File: src/rtl/uart_rx_mmio.sv
// UART 8N1 receiver with a small byte FIFO, exposed as one memory-mapped status/data word.
`timescale 1ns/1ps
module uart_rx_mmio #(
  parameter int unsigned CLK_HZ     = 50_000_000,
  parameter int unsigned BAUD       = 115200,
  parameter int unsigned FIFO_DEPTH = 4
) (
  input  logic        clk,
  input  logic        rst,
  input  logic        rx,
  input  logic        rd_ack,
  output logic [31:0] uart_data,
  output logic        rx_busy
);

  localparam int unsigned CLKS_PER_BIT = CLK_HZ / BAUD;
  localparam int unsigned HALF         = CLKS_PER_BIT / 2;
  localparam int unsigned CW           = (CLKS_PER_BIT > 1) ? $clog2(CLKS_PER_BIT) : 1;
  localparam int unsigned PW           = (FIFO_DEPTH > 1) ? $clog2(FIFO_DEPTH) : 1;
  localparam int unsigned NW           = PW + 1;

  typedef enum logic [2:0] {
    S_IDLE,
    S_START,
    S_DATA,
    S_STOP,
    S_BREAK
  } state_t;

  // Synchroniser, receiver and FIFO state
  logic          sync1_q, sync1_d;
  logic          rxs_q, rxs_d;
  state_t        state_q, state_d;
  logic [CW-1:0] cnt_q, cnt_d;
  logic [2:0]    bit_q, bit_d;
  logic [7:0]    shift_q, shift_d;
  logic [7:0]    mem_q [FIFO_DEPTH];
  logic [7:0]    mem_d [FIFO_DEPTH];
  logic [PW-1:0] wr_ptr_q, wr_ptr_d;
  logic [PW-1:0] rd_ptr_q, rd_ptr_d;
  logic [NW-1:0] count_q, count_d;
  logic          ovr_q, ovr_d;
  logic          ferr_q, ferr_d;

  logic push_c, ferr_set_c, pop_c, full_c, wr_c, valid_c;

  // Two-flop synchroniser; the line idles high so both stages reset to 1
  always_comb begin
    sync1_d = rx;
    rxs_d   = sync1_q;
  end

  // Frame FSM: counter-driven mid-bit sampling of start, 8 data bits and stop
  always_comb begin
    state_d    = state_q;
    cnt_d      = cnt_q;
    bit_d      = bit_q;
    shift_d    = shift_q;
    push_c     = 1'b0;
    ferr_set_c = 1'b0;
    case (state_q)
      S_IDLE: begin
        if (!rxs_q) begin
          state_d = S_START;
          cnt_d   = CW'(HALF - 1);
        end
      end
      S_START: begin
        if (cnt_q == '0) begin
          if (!rxs_q) begin
            state_d = S_DATA;
            cnt_d   = CW'(CLKS_PER_BIT - 1);
            bit_d   = 3'd0;
          end else begin
            state_d = S_IDLE;
          end
        end else begin
          cnt_d = cnt_q - CW'(1);
        end
      end
      S_DATA: begin
        if (cnt_q == '0) begin
          shift_d = {rxs_q, shift_q[7:1]};
          cnt_d   = CW'(CLKS_PER_BIT - 1);
          if (bit_q == 3'd7) begin
            state_d = S_STOP;
          end else begin
            bit_d = bit_q + 3'd1;
          end
        end else begin
          cnt_d = cnt_q - CW'(1);
        end
      end
      S_STOP: begin
        if (cnt_q == '0) begin
          if (rxs_q) begin
            push_c  = 1'b1;
            state_d = S_IDLE;
          end else begin
            ferr_set_c = 1'b1;
            state_d    = S_BREAK;
          end
        end else begin
          cnt_d = cnt_q - CW'(1);
        end
      end
      S_BREAK: begin
        // Wait out a held-low line so it reports one frame error only
        if (rxs_q) begin
          state_d = S_IDLE;
        end
      end
      default: state_d = S_IDLE;
    endcase
  end

  // FIFO push/pop and sticky flags; a pop frees the slot for a same-cycle push
  always_comb begin
    pop_c    = rd_ack && (count_q != '0);
    full_c   = (count_q == NW'(FIFO_DEPTH));
    wr_c     = push_c && (!full_c || pop_c);
    mem_d    = mem_q;
    wr_ptr_d = wr_ptr_q;
    rd_ptr_d = rd_ptr_q;
    count_d  = count_q;
    if (wr_c) begin
      mem_d[wr_ptr_q] = shift_q;
      wr_ptr_d        = wr_ptr_q + PW'(1);
    end
    if (pop_c) begin
      rd_ptr_d = rd_ptr_q + PW'(1);
    end
    case ({wr_c, pop_c})
      2'b10:   count_d = count_q + NW'(1);
      2'b01:   count_d = count_q - NW'(1);
      default: count_d = count_q;
    endcase
    if (push_c && full_c && !pop_c) begin
      ovr_d = 1'b1;
    end else if (rd_ack) begin
      ovr_d = 1'b0;
    end else begin
      ovr_d = ovr_q;
    end
    if (ferr_set_c) begin
      ferr_d = 1'b1;
    end else if (rd_ack) begin
      ferr_d = 1'b0;
    end else begin
      ferr_d = ferr_q;
    end
  end

  // State registers
  always_ff @(posedge clk or posedge rst) begin
    if (rst) begin
      sync1_q  <= 1'b1;
      rxs_q    <= 1'b1;
      state_q  <= S_IDLE;
      cnt_q    <= '0;
      bit_q    <= '0;
      shift_q  <= '0;
      mem_q    <= '{default: '0};
      wr_ptr_q <= '0;
      rd_ptr_q <= '0;
      count_q  <= '0;
      ovr_q    <= 1'b0;
      ferr_q   <= 1'b0;
    end else begin
      sync1_q  <= sync1_d;
      rxs_q    <= rxs_d;
      state_q  <= state_d;
      cnt_q    <= cnt_d;
      bit_q    <= bit_d;
      shift_q  <= shift_d;
      mem_q    <= mem_d;
      wr_ptr_q <= wr_ptr_d;
      rd_ptr_q <= rd_ptr_d;
      count_q  <= count_d;
      ovr_q    <= ovr_d;
      ferr_q   <= ferr_d;
    end
  end

  // Status/data word seen by the load mux
  always_comb begin
    valid_c   = (count_q != '0);
    uart_data = {valid_c, ovr_q, ferr_q, 21'd0, (valid_c ? mem_q[rd_ptr_q] : 8'h00)};
    rx_busy   = (state_q != S_IDLE);
  end

endmodule
File: config.mk
export PLATFORM = ihp-sg13g2
export DESIGN_NAME = uart_rx_mmio
export DESIGN_NICKNAME = d
export VERILOG_FILES = /design/src/rtl/uart_rx_mmio.sv
export SDC_FILE = /design/constraint.sdc
export NUM_CORES = 1
export LEC_CHECK = 0
export BUFFER_PORTS_ARGS = -buffer_cell sg13g2_buf_2
export CORE_MARGIN = 25
export CORE_UTILIZATION = 53
export DETAILED_ROUTE_END_ITERATION = 10
export PLACE_DENSITY = 0.8
export REMOVE_ABC_BUFFERS = 1
export SYNTH_ARGS = -nofsm -noshare
export SYNTH_HDL_FRONTEND = slang
export SYNTH_SLANG_ARGS = --single-unit
File: constraint.sdc
create_clock -name clk -period 1.4 [get_ports clk]
set_input_delay 0.07 -clock clk [delete_from_list [all_inputs] [get_ports clk]]
set_output_delay 0.07 -clock clk [all_outputs]
set_load 0.02 [all_outputs]
# After elaboration in Yosys (flattened, before gate mapping)
# Index checks and enable logic that the tools add are counted.
# classes
addsub,6
multipliers,0
div_mod_pow,0
order_cmp,3
n_eq_ne,18
shifts,0
n_mux,37
bitwise,2
reduce_logical,21
# ops
cell,count
9-bit 2-to-1 mux,5
9-bit one-hot mux with 4 select lines,1
3-bit 2-to-1 mux,11
32-bit bitwise mux,1
8-bit 2-to-1 mux,4
"2-bit inequality test, second input constant",9
8-bit binary-select mux with 2-bit select,1
8-bit demux with 2-bit select,1
3-bit one-hot mux with 5 select lines,1
3-bit one-hot mux with 2 select lines,2
"3-bit == test, second input constant",3
9-bit zero test,1
1-bit 2-to-1 mux,9
"9-bit by 1-bit subtractor with 9-bit output, second input constant",1
2-bit nonzero test,4
"3-bit by 1-bit adder with 3-bit output, second input constant",2
"3-bit by 2-bit == test with 1-bit output, second input constant",2
"3-bit greater-or-equal comparator, second input constant",2
2-bit NOT with 3-bit output,2
6-bit AND reduction,1
3-bit nonzero test,2
1-bit logical AND,5
5-bit AND reduction,1
"2-bit by 1-bit adder with 2-bit output, second input constant",2
13 further kinds,14
# word_totals
regBits,66
latchBits,0
mem_bits_rw,0
mem_bits_ro,0
in_bits,4
out_inout_bits,33
wordCells,102
mem_count,0

# Longest topological paths before layout
# Gate-level depths: netlist (run 1).
# logic_depth
depth_word,6
ltp_mapped,8
depth_no_buf,5

# Worst setup path before layout (run 1)
# OpenSTA, ideal clock, no wires.
# synth_timing
path_type,reg-to-reg
start,register cnt_q[1]
end,register mem_q[23] (netlist bit)
setup_time_ns,0.122
arrival_ns,1.385
path_slack_ns,-0.107
path_stages_with_launch,7
period_less_slack_ns,1.507
cell_sequence,dfrbpq_1 -> or4_1 -> buf_4 -> nor4_2 -> nand2_2 -> nor3_2 -> mux2_1
# synth_via
elab_chain_len,4
# synth_lines
element,line,text
start: declaration,34,"logic [CW-1:0] cnt_q, cnt_d;"
start signal: assignment,173,cnt_q <= cnt_d;
9-bit zero test,95,if (cnt_q == '0) begin
1-bit 2-to-1 mux,95,
1-bit 2-to-1 mux,61,case (state_q)
1-bit logical AND,121,wr_c = push_c && (!full_c || pop_c);
end signal: assignment,176,mem_q <= mem_d;
end: declaration,37,logic [7:0] mem_q [FIFO_DEPTH];
# No other way between the ends.
# A chain may end at the register's enable or synchronous reset.

# Worst setup path in the final report (run 1)
# layout_timing
start,register state_q[1]
end,register cnt_q[4]
# layout_via
elab_chain_len,3
elab_cells_between_ends,10
# layout_lines
element,line,text
start: declaration,33,"state_t state_q, state_d;"
start signal: assignment,172,state_q <= state_d;
3-bit by 1-bit == test with 1-bit output (tied with other cells),61,
3-bit inequality test (no source line) (tied with other cells),n/a,
4-bit AND reduction (no source line),n/a,
# Several ways; a longest one is shown, not always the timed one.

==> impl_results.md, run 1 <==
- Critical Path Sink Type: register
- Worst-Skew Late Latency: 0.34 ns
- Post-synth top area cell: dfrbpq_1
- Status: finished, violations left
- Final count of negative-setup-slack endpoints: 0
- Signed area change from the synthesized netlist to the final layout: 13.8%
- Nets: 365
- List of most frequent post-synthesis cells: dfrbpq_1 (66), mux2_1 (39), buf_1 (33)
- CTS tree: done
- Max Fclk: 0.761 GHz
- Endpoint arrival time on the critical path: ~1.5 ns
- Relative slew slack: 0.888
- Total number of tap cells: 0
- Via/cell ratio: 6.12
- Top-area cell type share of the netlist area: 0.538
- Share of final-layout standard cells stronger than drive strength 1: 0.145
- Power density normalized to cell area: 725 nW/um^2
- Total detailed-routing wirelength: approximately 9.7 mm
- Initial Util: 0.557
- Final critical delay including setup and external delays: 1.31 ns
- Type of the worst min-delay path: input pin to async pin
- Synthesized netlist cell count: around 300
- Count leader, synth: dfrbpq_1
- Pleak: 0.293 uW
- Violated checks: fanout limit
- Die Outline Area: 24500 um^2
- Weighted congestion reported at the end of routability-driven placement: 0.498
- Number of buffers added on ports: 15
- Number of instances in the placed design: 340
- Placement row count: 27
- Largest voltage drop on the vdd net: about 0.0066 V
- Warnings from Yosys: 1
- Final clock period utilization by the worst path: 0.938
- Count of routing violations after the opening detailed-route iteration: ~130
- Xor-xnor portion of the synthesized cell area: 0.0121
- Number of different library cells in the post-synthesis netlist: 32
- Count of endpoints failing hold in the final timing report: 0
- Number of optimization iterations in the first detailed-route pass: 4
- Total congestion overflow: 0
- Vias in the first global route: between 2000 and 2500
- Ports: 37
- Clock H-tree levels: 4
- Clock Sinks: 66
- Via count of the routed design: 2284
- Worst slew pin tran: approximately 0.28 ns
- Post-route antenna net violation count: 0
- Number of register bits inferred by synthesis: 66
- Cell at the root of the clock tree: buf_4
- Maximum Capacitance Violations: 0
- Routed length per instance: 25.9 um
- Worst setup path class: register to register
- X dimension of the die: 156 um
- Standard cell core area: 10800 um^2
- Compound-cell area share of the yosys netlist: 0.0616
- Most frequently used flop master after synthesis: dfrbpq_1
- Critical Path RT: 1.60 ns
- Mean area per synthesized cell: 19.8 um^2
- GRT Resource Usage Total: 0.0581
- Total count of max-transition violations in the final report: 0
- Non-filler instance count after layout: 373
- CTS max path bufs: 2
- TritonCTS Buffers: 17
- Initial antenna violation count: 0
- Number of max-fanout violations in the final report: 1
- CP startpoint kind: register
- Dominant combinational cell family by area after synthesis: multiplexers
- Pin count of the biggest net entering global routing: 17
- Portion of netlist area occupied by mux cells: 0.169
- Fin Hold WS: 0.0803 ns
- Clock transition at path regs: 0.03 ns
- Worst setup skew after layout: 0.00468 ns
- DRC violation count after routing: 0
- Simple-Gate Fraction of Synth Area: 0.156
- First-pass GRT wire length: around 16 mm
- Sequential-to-total area share from yosys stat: 0.538
- Crit-path max FO: 8
- Syn Std Cell Area: between 6000 and 7000 um^2
- Total half-perimeter wirelength after legalization and detailed placement: 7.00 mm
- Chip height: roughly 160 um
- Area contributors post-synth: dfrbpq_1 (54%), mux2_1 (12%), mux4_1 (5.1%), buf_1 (4.0%), o21ai_1 (2.4%)
- Antenna diodes: 0
==> placed cells by master (no fill, tap or decap), types with 4 or more instances in the layout <==
| master | count |
|---|---|
| a21o_1 | 6 |
| a21oi_1 | 9 |
| a22oi_1 | 4 |
| buf_1 | 26 |
| buf_2 | 22 |
| buf_4 | 6 |
| buf_8 | 16 |
| dfrbpq_1 | 65 |
| inv_1 | 26 |
| mux2_1 | 39 |
| mux4_1 | 8 |
| nand2_1 | 13 |
| nand2b_1 | 7 |
| nand3_1 | 14 |
| nand3b_1 | 4 |
| nand4_1 | 7 |
| nor2_1 | 14 |
| nor2b_1 | 15 |
| nor3_1 | 4 |
| o21ai_1 | 16 |
| or2_1 | 4 |
| tielo | 21 |
==> worst max-delay path: stages (launching register included) <==
cell,delay (ns)
dfrbpq_1,0.21
buf_1,0.14
nor2b_1,0.15
nor3_1,0.09
a221oi_1,0.23
buf_2,0.18
o21ai_1,0.07
o21ai_1,0.09
==> cell families (layout without fill, tap and decap cells) <==
kind of cell           Yosys count  after routing
other                            1             21
buffers and inverters           49             98
flip-flops                      66             66
AO/OA/AOI/OAI                   37             37
AND/OR/NAND/NOR                 99             99
multiplexers                    47             47
XOR/XNOR                         5              5
==> registers in the layout (all words and copies together) (netlist names), 2 cells and up <==
register  count
rd_ptr_q      2
bit_q         3
state_q       3
count_q       3
wr_ptr_q      2
cnt_q         9
shift_q       8
mem_q        32
==> metrics by stage <==
step / util / setup slack (ns) / area (um^2) / power, uW / TNS, ns
after floorplan: - / -0.347 / 5850 / 3330 / -9.66
after global placement: 0.582 / 0.0482 / 6280 / 3480 / 0
after detailed placement: 0.582 / 0.00274 / 6280 / 3500 / 0
after CTS: 0.630 / 0.0109 / 6790 / 4950 / 0
after global routing: 0.634 / -0.0256 / 6830 / 5150 / -0.0952
final: 0.634 / 0.0864 / 6830 / 4950 / 0
==> power by group <==
group	total, uW	internal [uW]	switching, uW
combinational	633	308	325
sequential	2880	2760	120
clock	1440	891	549
total	4950	3960	994
==> layer usage <==
layer | track usage | wire [um] | part of all wire
Metal2 | 0.156 | 5440 | 0.56
Metal3 | 0.0849 | 4010 | 0.41
Metal4 | 0 | 213 | 0.022
Metal5 | 0 | 0 | 0
==> final timing paths <==
kind | from | endpoint | slack (ns) | depth (start not counted)
worst max-delay path | state_q[1] | cnt_q[4] | 0.09 | 7
worst min-delay path | rst | cnt_q[4] | 0.08 | 2
worst max register to register | state_q[1] | cnt_q[4] | 0.09 | 7
worst min register to register | rxs_d | rxs_q | 0.20 | 0
max in group asynchronous | rst | shift_q[4] | 0.88 | 4
min in group clk | rxs_d | rxs_q | 0.20 | 0
==> repair_timing <==
action | in CTS | in global routing
pin swaps | 0 | 3
setup endpoints to repair | 8 | 43
endpoints found under the hold margin | 2 | 0
setup buffers | 0 | 0
hold buffers | 2 | 0
gates resized for setup | 2 | 11
==> layout make-up <==
type,count,area (um^2)
fillers,502,3940
clock buffers,17,392
multi-input cells,188,2420
tie cells,21,152
flip-flops and latches,66,3240
clock inverters,14,76.2
inverters,12,65.3
repair buffers,55,494
No activity file was read; power rests on OpenSTA's default activity.
==> run 2, diff against run 1 <==
--- a/config.mk
+++ b/config.mk
@@ -5,11 +5,13 @@
 export SDC_FILE = /design/constraint.sdc
 export NUM_CORES = 1
 export LEC_CHECK = 0
+export ABC_AREA = 1
 export BUFFER_PORTS_ARGS = -buffer_cell sg13g2_buf_2
 export CORE_MARGIN = 25
-export CORE_UTILIZATION = 53
+export CORE_UTILIZATION = 52
 export DETAILED_ROUTE_END_ITERATION = 10
-export PLACE_DENSITY = 0.8
+export HOLD_SLACK_MARGIN = 0.08
+export PLACE_DENSITY = 0.79
 export REMOVE_ABC_BUFFERS = 1
 export SYNTH_ARGS = -nofsm -noshare
 export SYNTH_HDL_FRONTEND = slang
==> run 2 against run 1 <==
Net effect:
- the flow finishes with violations (fanout limit, setup timing)
- power grew 17%
- combinational power increased by 140%
- core utilization grew 3.2 points
- synthesized cell count up 28%
- non-clock buffer count increased by 27
- worst setup slack got worse by 0.15 ns
- sequential power about the same
- global-route usage up 0.41 points
- count of clock-buffer cells in the layout did not move
- synthesized area shrank 1.9%
- critical endpoint unchanged
- highest routed layer unchanged
==> impl_results.md, run 2 <==
- Status: finished, violations left
- Violated checks: fanout limit, setup timing
- CTS tree: done
- Count of endpoints failing hold in the final timing report: 0 (unchanged)
- Pint: 4220 uW (+6.5%)
- Final clock period utilization by the worst path: 1.05 (+0.107)
- Filler instances: 529 (+5.4%)
- Synthesized netlist cell count: 388 (+28%)
- Simple-Gate Fraction of Synth Area: 0.159 (+0.00216)
- Nets: 479 (+31%)
- DRC violation count after routing: 0 (unchanged)
- Post-synth top area cell: dfrbpq_1
- Antenna diodes: 0 (unchanged)
- Warnings from Yosys: 1 (unchanged)
- Sequential-to-total area share from yosys stat: 0.549 (+0.0106)
- TritonCTS Buffers: 17 (unchanged)
- Worst-Skew Late Latency: 0.34 ns (about the same)
- Via count of the routed design: 2795 (+22%)
- Endpoint arrival time on the critical path: 1.68 ns (+0.17 ns)
- Top register by number of flip-flops: mem_q
- Registers with the most flip-flops: mem_q (32), cnt_q (9), shift_q (8)
- Via/cell ratio: 5.74 (-6.3%)
- Most frequently used flop master after synthesis: dfrbpq_1
- Total congestion overflow: 0 (unchanged)
- Area contributors post-synth: dfrbpq_1 (55%), o21ai_1 (9.4%), nand2_1 (6.9%), a21oi_1 (6.3%), inv_1 (5.4%)
- Die Outline Area: 24500 um^2 (about the same)
- Count leader, synth: dfrbpq_1
- Worst setup skew after layout: 0.0104 ns (+0.00569 ns)
- Power density normalized to cell area: 809 nW/um^2 (+12%)
- Placed cell areas: 6270 um^2 (about the same)
- Initial Util: 0.547 (-0.0108)
- First-pass GRT wire length: 17.1 mm (+10%)
- Number of max-fanout violations in the final report: 1 (unchanged)
- Clock Sinks: 66 (unchanged)
- Count of routing violations after the opening detailed-route iteration: 226 (+78%)
- Metal4 wire length: 453 um (+110%)
- Largest voltage drop on the vdd net: 0.00995 V (+52%)
- Type of the worst min-delay path: input pin to async pin
- Standard cell core area: 10800 um^2 (unchanged)
- Highest metal used: Metal4
- Final count of negative-setup-slack endpoints: 17 (+17)
- Crit-path max FO: 5 (-3)
- Clock power frac: 0.247 (-0.044)
- RSZ-0062 raised after global routing: yes
- Detail Route Metal3 WL: 4.45 mm (+11%)
- Worst setup path class: register to register
- X dimension of the die: 156 um (about the same)
- Share of final-layout standard cells stronger than drive strength 1: 0.226 (+0.0811)
- CP startpoint kind: register
- Max Fclk: 0.683 GHz (-10%)
- Portion of netlist area occupied by mux cells: 0 (-0.169)
- Dominant combinational cell family by area after synthesis: compound AO/OA/AOI/OAI gates
- Metal2 layer wirelength in the final routing: 6.20 mm (+14%)
- Logic gate share of total power: 0.262 (+0.134)
- Number of different library cells in the post-synthesis netlist: 26 (-19%)
- Syn Std Cell Area: 5890 um^2 (-1.9%)
- Worst Reg-to-Reg Cells: 12 (+5)
- Source of the worst register-to-register timing path: cnt_q[1]
- RR Endpoint: cnt_q[4]
- Pleak: 0.269 uW (-8.2%)
- Final critical delay including setup and external delays: 1.46 ns (+0.150 ns)
- Clock H-tree levels: 4 (unchanged)
- Critical Path RT: 1.62 ns (+0.02 ns)
- Total half-perimeter wirelength after legalization and detailed placement: 7.69 mm (+9.9%)
- Total number of tap cells: 0 (unchanged)
- Max reg flops: 32 (unchanged)
- Post-route antenna net violation count: 0 (unchanged)
- Fin Hold WS: 0.114 ns (+0.0335 ns)
- Total count of max-transition violations in the final report: 0 (unchanged)
- GRT Resource Usage Total: 0.0622 (+0.00407)
- Relative slew slack: 0.908 (+0.0201)
- Setup slack on the worst flop-to-flop path: -0.06 ns (-0.15 ns)
- Top-area cell type share of the netlist area: 0.549 (+0.0106)
- Cell at the root of the clock tree: buf_4
- Routed length per instance: 22.8 um (-12%)
- Mean area per synthesized cell: 15.2 um^2 (-23%)
- Final core utilization: 0.667 (+0.0325)
- CTS max path bufs: 2 (unchanged)
- Clock transition at path regs: 0.03 ns (about the same)
- Initial antenna violation count: 0 (unchanged)
- List of most frequent post-synthesis cells: dfrbpq_1 (66), o21ai_1 (61), inv_1 (58)
- Weighted congestion reported at the end of routability-driven placement: 0.481 (-3.3%)
- Number of buffers added on ports: 15 (unchanged)
- Number of optimization iterations in the first detailed-route pass: 7 (+3)
- Sequential power share: 0.492 (-0.089)
- Commonest non-fill, non-tap cell in the layout: inv_1
- Vias in the first global route: 2755 (+13%)
- Xor-xnor portion of the synthesized cell area: 0.0172 (+0.00517)
- Critical Path Sink Type: register
- Finished Cell Area: 7190 um^2 (+5.1%)
- Maximum Capacitance Violations: 0 (unchanged)
- Most frequent cells in the layout: inv_1 (71), dfrbpq_1 (64), o21ai_1 (61), nand2_1 (45), buf_1 (44)
- Number of register bits inferred by synthesis: 66 (unchanged)
- Net load switching power: 1600 uW (+61%)
- Sw frac: 0.274 (+0.0738)
- Ports: 37 (unchanged)
- Pwr Total: 5810 uW (+17%)
- Smallest setup slack after layout: -0.0631 ns (-0.150 ns)
- Total detailed-routing wirelength: 11.1 mm (+15%)
- Signed area change from the synthesized netlist to the final layout: 22.0%
- Chip height: 156 um (about the same)
- Pin count of the biggest net entering global routing: 17 (unchanged)
- Worst slew pin tran: 0.230 ns (-0.0504 ns)
- Compound-cell area share of the yosys netlist: 0.168 (+0.106)
- Placement row count: 27 (unchanged)
[run 2: worst max-delay path by stage]
| stage | end | slack (ns) | depth (start not counted) | startpoint |
|---|---|---|---|---|
| 2_1_floorplan | mem_q[24] | -0.17 | 7 | cnt_q[0] |
| 3_3_place_gp | mem_q[14] | -0.01 | 11 | state_q[0] |
| 3_5_place_dp | mem_q[12] | -0.07 | 11 | state_q[0] |
| 4_1_cts | mem_q[20] | -0.02 | 10 | cnt_q[0] |
| 5_1_grt | cnt_q[4] | -0.17 | 12 | cnt_q[1] |
| 6_report | cnt_q[4] | -0.06 | 12 | cnt_q[1] |
[run 2: kinds of logic (layout without fill, tap and decap cells)]
kind of cell	after synthesis	after routing
DFF	66	66
and+or+nand+nor	114	114
AOI/OAI and AO/OA	107	107
buffers and inverters	93	172
other	1	21
xor gates and xnor gates	7	7
[run 2: critical path: stages (launching register included)]
cell and delay, ns:
dfrbpq_2 0.19, nor2_2 0.06, nand4_1 0.14, nor3_2 0.11, buf_1 0.09, buf_2 0.08, nand3_1 0.16, nor2b_1 0.14
inv_1 0.06, nand2_2 0.10, buf_8 0.11, o21ai_1 0.06, nand2b_1 0.05
[run 2: repair_timing]
action	in CTS	in global routing
pin swaps	2	8
hold buffers	2	0
gates resized for setup	11	57
hold endpoints to repair	3	0
setup buffers	2	13
setup endpoints to repair	38	65
[run 2: power groups by stage]
stage                     registers (uW)  clock network, uW  logic [uW]
after floorplan                     2900                  0         818
after global placement              2870                  0        1310
after detailed placement            2880                  0        1350
after CTS                           2850               1460        1380
after global routing                2870               1550        1700
final                               2860               1430        1520
[run 2: cell type report]
type	count	area [um^2]	share of cell area
flip-flops and latches	66	3240	0.451
tie cells	21	152	0.0212
clock buffers	17	392	0.0545
repair buffers	82	802	0.112
inverters	59	328	0.0457
multi-input cells	228	2200	0.306
clock inverters	14	76.2	0.0106
[run 2: layer usage]
metal / vias up / GRT usage
Metal1: 1449 / -
Metal4: 0 / 0.00189
Metal5: - / 0
Metal2: 1263 / 0.162
Metal3: 83 / 0.0929
[run 2: stage by stage]
step                setup slack (ns)  setup TNS, ns  std cells
floorplan                     -0.166          -5.50        374
global placement             -0.0148        -0.0655        439
detailed placement           -0.0729         -0.832        439
CTS                          -0.0176         -0.101        474
global route                  -0.174          -6.87        487
finish                       -0.0631         -0.331        487
==> run 3, diff against run 2 <==
--- a/config.mk
+++ b/config.mk
@@ -9,6 +9,7 @@
 export BUFFER_PORTS_ARGS = -buffer_cell sg13g2_buf_2
 export CORE_MARGIN = 25
 export CORE_UTILIZATION = 52
+export CTS_BUF_LIST = sg13g2_buf_16
 export DETAILED_ROUTE_END_ITERATION = 10
 export HOLD_SLACK_MARGIN = 0.08
 export PLACE_DENSITY = 0.79
==> run 3 against run 2 <==
Net effect:
- the flow still finishes with violations (fanout limit, setup timing)
- sequential power is essentially flat
- power is 17% higher
- critical endpoint is now shift_q[2]
- critical path depth increased by 1
- cell area is 3.9% higher
- sequential share of layout area decreased by 1.7 points
- fmax rose by 0.45%
- first-iteration DRC count rose by 13%
- final cell count down 1.0%
- count of clock-buffer cells in the layout did not move
- clock skew is 0.0011 ns lower
- largest power group unchanged
- worst hold slack improved by 0.0091 ns
- clock power grew 73%
==> impl_results.md, run 3 (synthesized netlist as in run 2, its figures left out) <==
- Clock H-tree levels: 4 (unchanged)
- Violated checks: fanout limit, setup timing
- Largest voltage drop on the vdd net: 0.0165 V (+66%)
- Final clock period utilization by the worst path: 1.04 (-0.00469)
- Status: finished, violations left
- Signed area change from the synthesized netlist to the final layout: 26.8%
- Placed cell areas: 6270 um^2 (unchanged)
- Sequential power share: 0.421 (-0.071)
- Metal3 GRT Util: 0.0935 (+0.000580)
- Commonest non-fill, non-tap cell in the layout: inv_1
- Number of max-fanout violations in the final report: 1 (unchanged)
- Pre-CTS setup slack: -0.0729 ns (unchanged)
- Number of instances in the placed design: 439 (unchanged)
- Logic gate share of total power: 0.215 (-0.047)
- Finished Cell Area: 7470 um^2 (+3.9%)
- RR Endpoint: shift_q[2]
- Crit-path max FO: 8 (+3)
- Worst hold path startpoint: rd_ack
- End point of the most critical hold path: ovr_q
- Most frequent cells in the layout: inv_1 (69), dfrbpq_1 (63), o21ai_1 (61), nand2_1 (45), buf_1 (41)
- Via count of the routed design: 2816 (+0.75%)
- Metal2 layer wirelength in the final routing: 6.45 mm (+4.1%)
- Clock transition at path regs: 0.02 ns (about the same)
- Power density normalized to cell area: 912 nW/um^2 (+13%)
- Fin Hold WS: 0.123 ns (+0.00908 ns)
- Clock Sinks: 66 (unchanged)
- CTS tree: done
- CTS max path bufs: 2 (unchanged)
- Total number of tap cells: 0 (unchanged)
- Sw frac: 0.255 (-0.0198)
- RSZ-0062 raised after global routing: yes
- X dimension of the die: 156 um (unchanged)
- Total congestion overflow: 0 (unchanged)
- Type of the worst min-delay path: input pin to register
- Critical Path RT: 1.48 ns (-0.14 ns)
- CP startpoint kind: register
- Relative slew slack: 0.910 (+0.00152)
- Initial Util: 0.547 (unchanged)
- Smallest setup slack after layout: -0.0566 ns (+0.00656 ns)
- Vias in the first global route: 2772 (+0.62%)
- Pleak: 0.264 uW (-1.8%)
- Min-Delay Path Depth: 4
- Final critical delay including setup and external delays: 1.46 ns (-0.00656 ns)
- Endpoint arrival time on the critical path: 1.54 ns (-0.14 ns)
- Setup slack on the worst flop-to-flop path: -0.06 ns (about the same)
- Detail Route Metal3 WL: 4.48 mm (+0.58%)
- Worst-Skew Late Latency: 0.22 ns (-0.12 ns)
- Source of the worst register-to-register timing path: cnt_q[1]
- Worst slew pin tran: 0.226 ns (-0.00380 ns)
- Worst setup path class: register to register
- Final core utilization: 0.693 (+0.0263)
- Max reg flops: 32 (unchanged)
- Max Fclk: 0.687 GHz (+0.45%)
- Global routing usage on Metal2: 0.173 (+0.0104)
- First-pass GRT wire length: 17.6 mm (+2.6%)
- Filler instances: 499 (-5.7%)
- Nets: 474 (-1.0%)
- Count of routing violations after the opening detailed-route iteration: 256 (+13%)
- Antenna diodes: 0 (unchanged)
- Chip height: 156 um (unchanged)
- Post-route antenna net violation count: 0 (unchanged)
- Registers with the most flip-flops: mem_q (32), cnt_q (9), shift_q (8)
- Die Outline Area: 24500 um^2 (unchanged)
- Routed length per instance: 23.5 um (+3.2%)
- Count of endpoints failing hold in the final timing report: 0 (unchanged)
- GRT Resource Usage Total: 0.0643 (+0.00214)
- Total half-perimeter wirelength after legalization and detailed placement: 7.69 mm (unchanged)
- Number of optimization iterations in the first detailed-route pass: 4 (-3)
- Worst Reg-to-Reg Cells: 13 (+1)
- Placement row count: 27 (unchanged)
- Metal4 wire length: 406 um (-10%)
- Total detailed-routing wirelength: 11.3 mm (+2.1%)
- GRT Max-Usage Layer: Metal2
- Top register by number of flip-flops: mem_q
- Worst setup skew after layout: 0.00929 ns (-0.00109 ns)
- Critical Path Sink Type: register
- DRC violation count after routing: 0 (unchanged)
- Cell at the root of the clock tree: buf_16
- Pin count of the biggest net entering global routing: 17 (unchanged)
- Final count of negative-setup-slack endpoints: 31 (+14)
- Initial antenna violation count: 0 (unchanged)
- Ports: 37 (unchanged)
- TritonCTS Buffers: 17 (unchanged)
- Pint: 5080 uW (+20%)
- Non-filler instance count after layout: 482 (-1.0%)
- Maximum Capacitance Violations: 0 (unchanged)
- Via/cell ratio: 5.84 (+1.8%)
- Weighted congestion reported at the end of routability-driven placement: 0.481 (unchanged)
- Share of final-layout standard cells stronger than drive strength 1: 0.214 (-0.0122)
- Number of buffers added on ports: 15 (unchanged)
- Clock power frac: 0.364 (+0.117)
- Net load switching power: 1730 uW (+8.7%)
- Total count of max-transition violations in the final report: 0 (unchanged)
- Standard cell core area: 10800 um^2 (unchanged)
- Metal4 GRT Util: 0.000566 (-0.00132)
[run 3: metal layers]
| metal | vias to the layer above | share of wire |
|---|---|---|
| Metal5 | - | 0 |
| Metal4 | 0 | 0.036 |
| Metal3 | 89 | 0.39 |
| Metal2 | 1293 | 0.57 |
| Metal1 | 1434 | - |
[run 3: power by group through the flow]
stage,sequential (uW),combinational [uW],clock (uW)
after floorplan,2900,818,0
after global placement,2870,1310,0
after detailed placement,2880,1350,0
after CTS,2860,1380,2500
after global routing,2880,1630,2600
final,2870,1460,2480
[run 3: repair_timing]
item                                   4_1_cts  5_1_grt
setup buffers                                1       10
pin swaps                                    3        6
hold buffers                                 1        0
resized for setup                           13       43
setup endpoints to repair                   38       56
endpoints found under the hold margin        1        0
[run 3: cell type report]
class	count	area, um^2	area share
Inverter	59	328	0.0440
Multi-Input combinational cell	228	2150	0.288
Timing Repair Buffer	77	749	0.100
Clock inverter	14	76.2	0.0102
Clock buffer	17	771	0.103
Tie cell	21	152	0.0204
Sequential cell	66	3240	0.434
[run 3: through the flow]
step	setup TNS, ns	power (uW)
after floorplan	-5.50	3720
after CTS	-0.0250	6750
after global routing	-5.62	7110
after detailed placement	-0.832	4230
after global placement	-0.0655	4190
final	-0.529	6810
[run 3: critical path: stages, from the launching register on]
cell and delay (ns):
dfrbpq_2 0.19, nor2_2 0.06, nand4_1 0.15, nor3_2 0.13
buf_1 0.10, buf_2 0.08, nand3_1 0.10, buf_4 0.11
buf_1 0.07, inv_1 0.05, nand2_2 0.07, buf_4 0.11
nand2_1 0.06, o21ai_1 0.07
[run 3: how the worst max path moves through the flow]
| stage | startpoint | cells after the start | end |
|---|---|---|---|
| final | cnt_q[1] | 13 | shift_q[2] |
| after global routing | cnt_q[0] | 11 | mem_q[14] |
| after CTS | cnt_q[1] | 10 | mem_q[7] |
| after detailed placement | state_q[0] | 11 | mem_q[12] |
| after global placement | state_q[0] | 11 | mem_q[14] |
| after floorplan | cnt_q[0] | 7 | mem_q[24] |
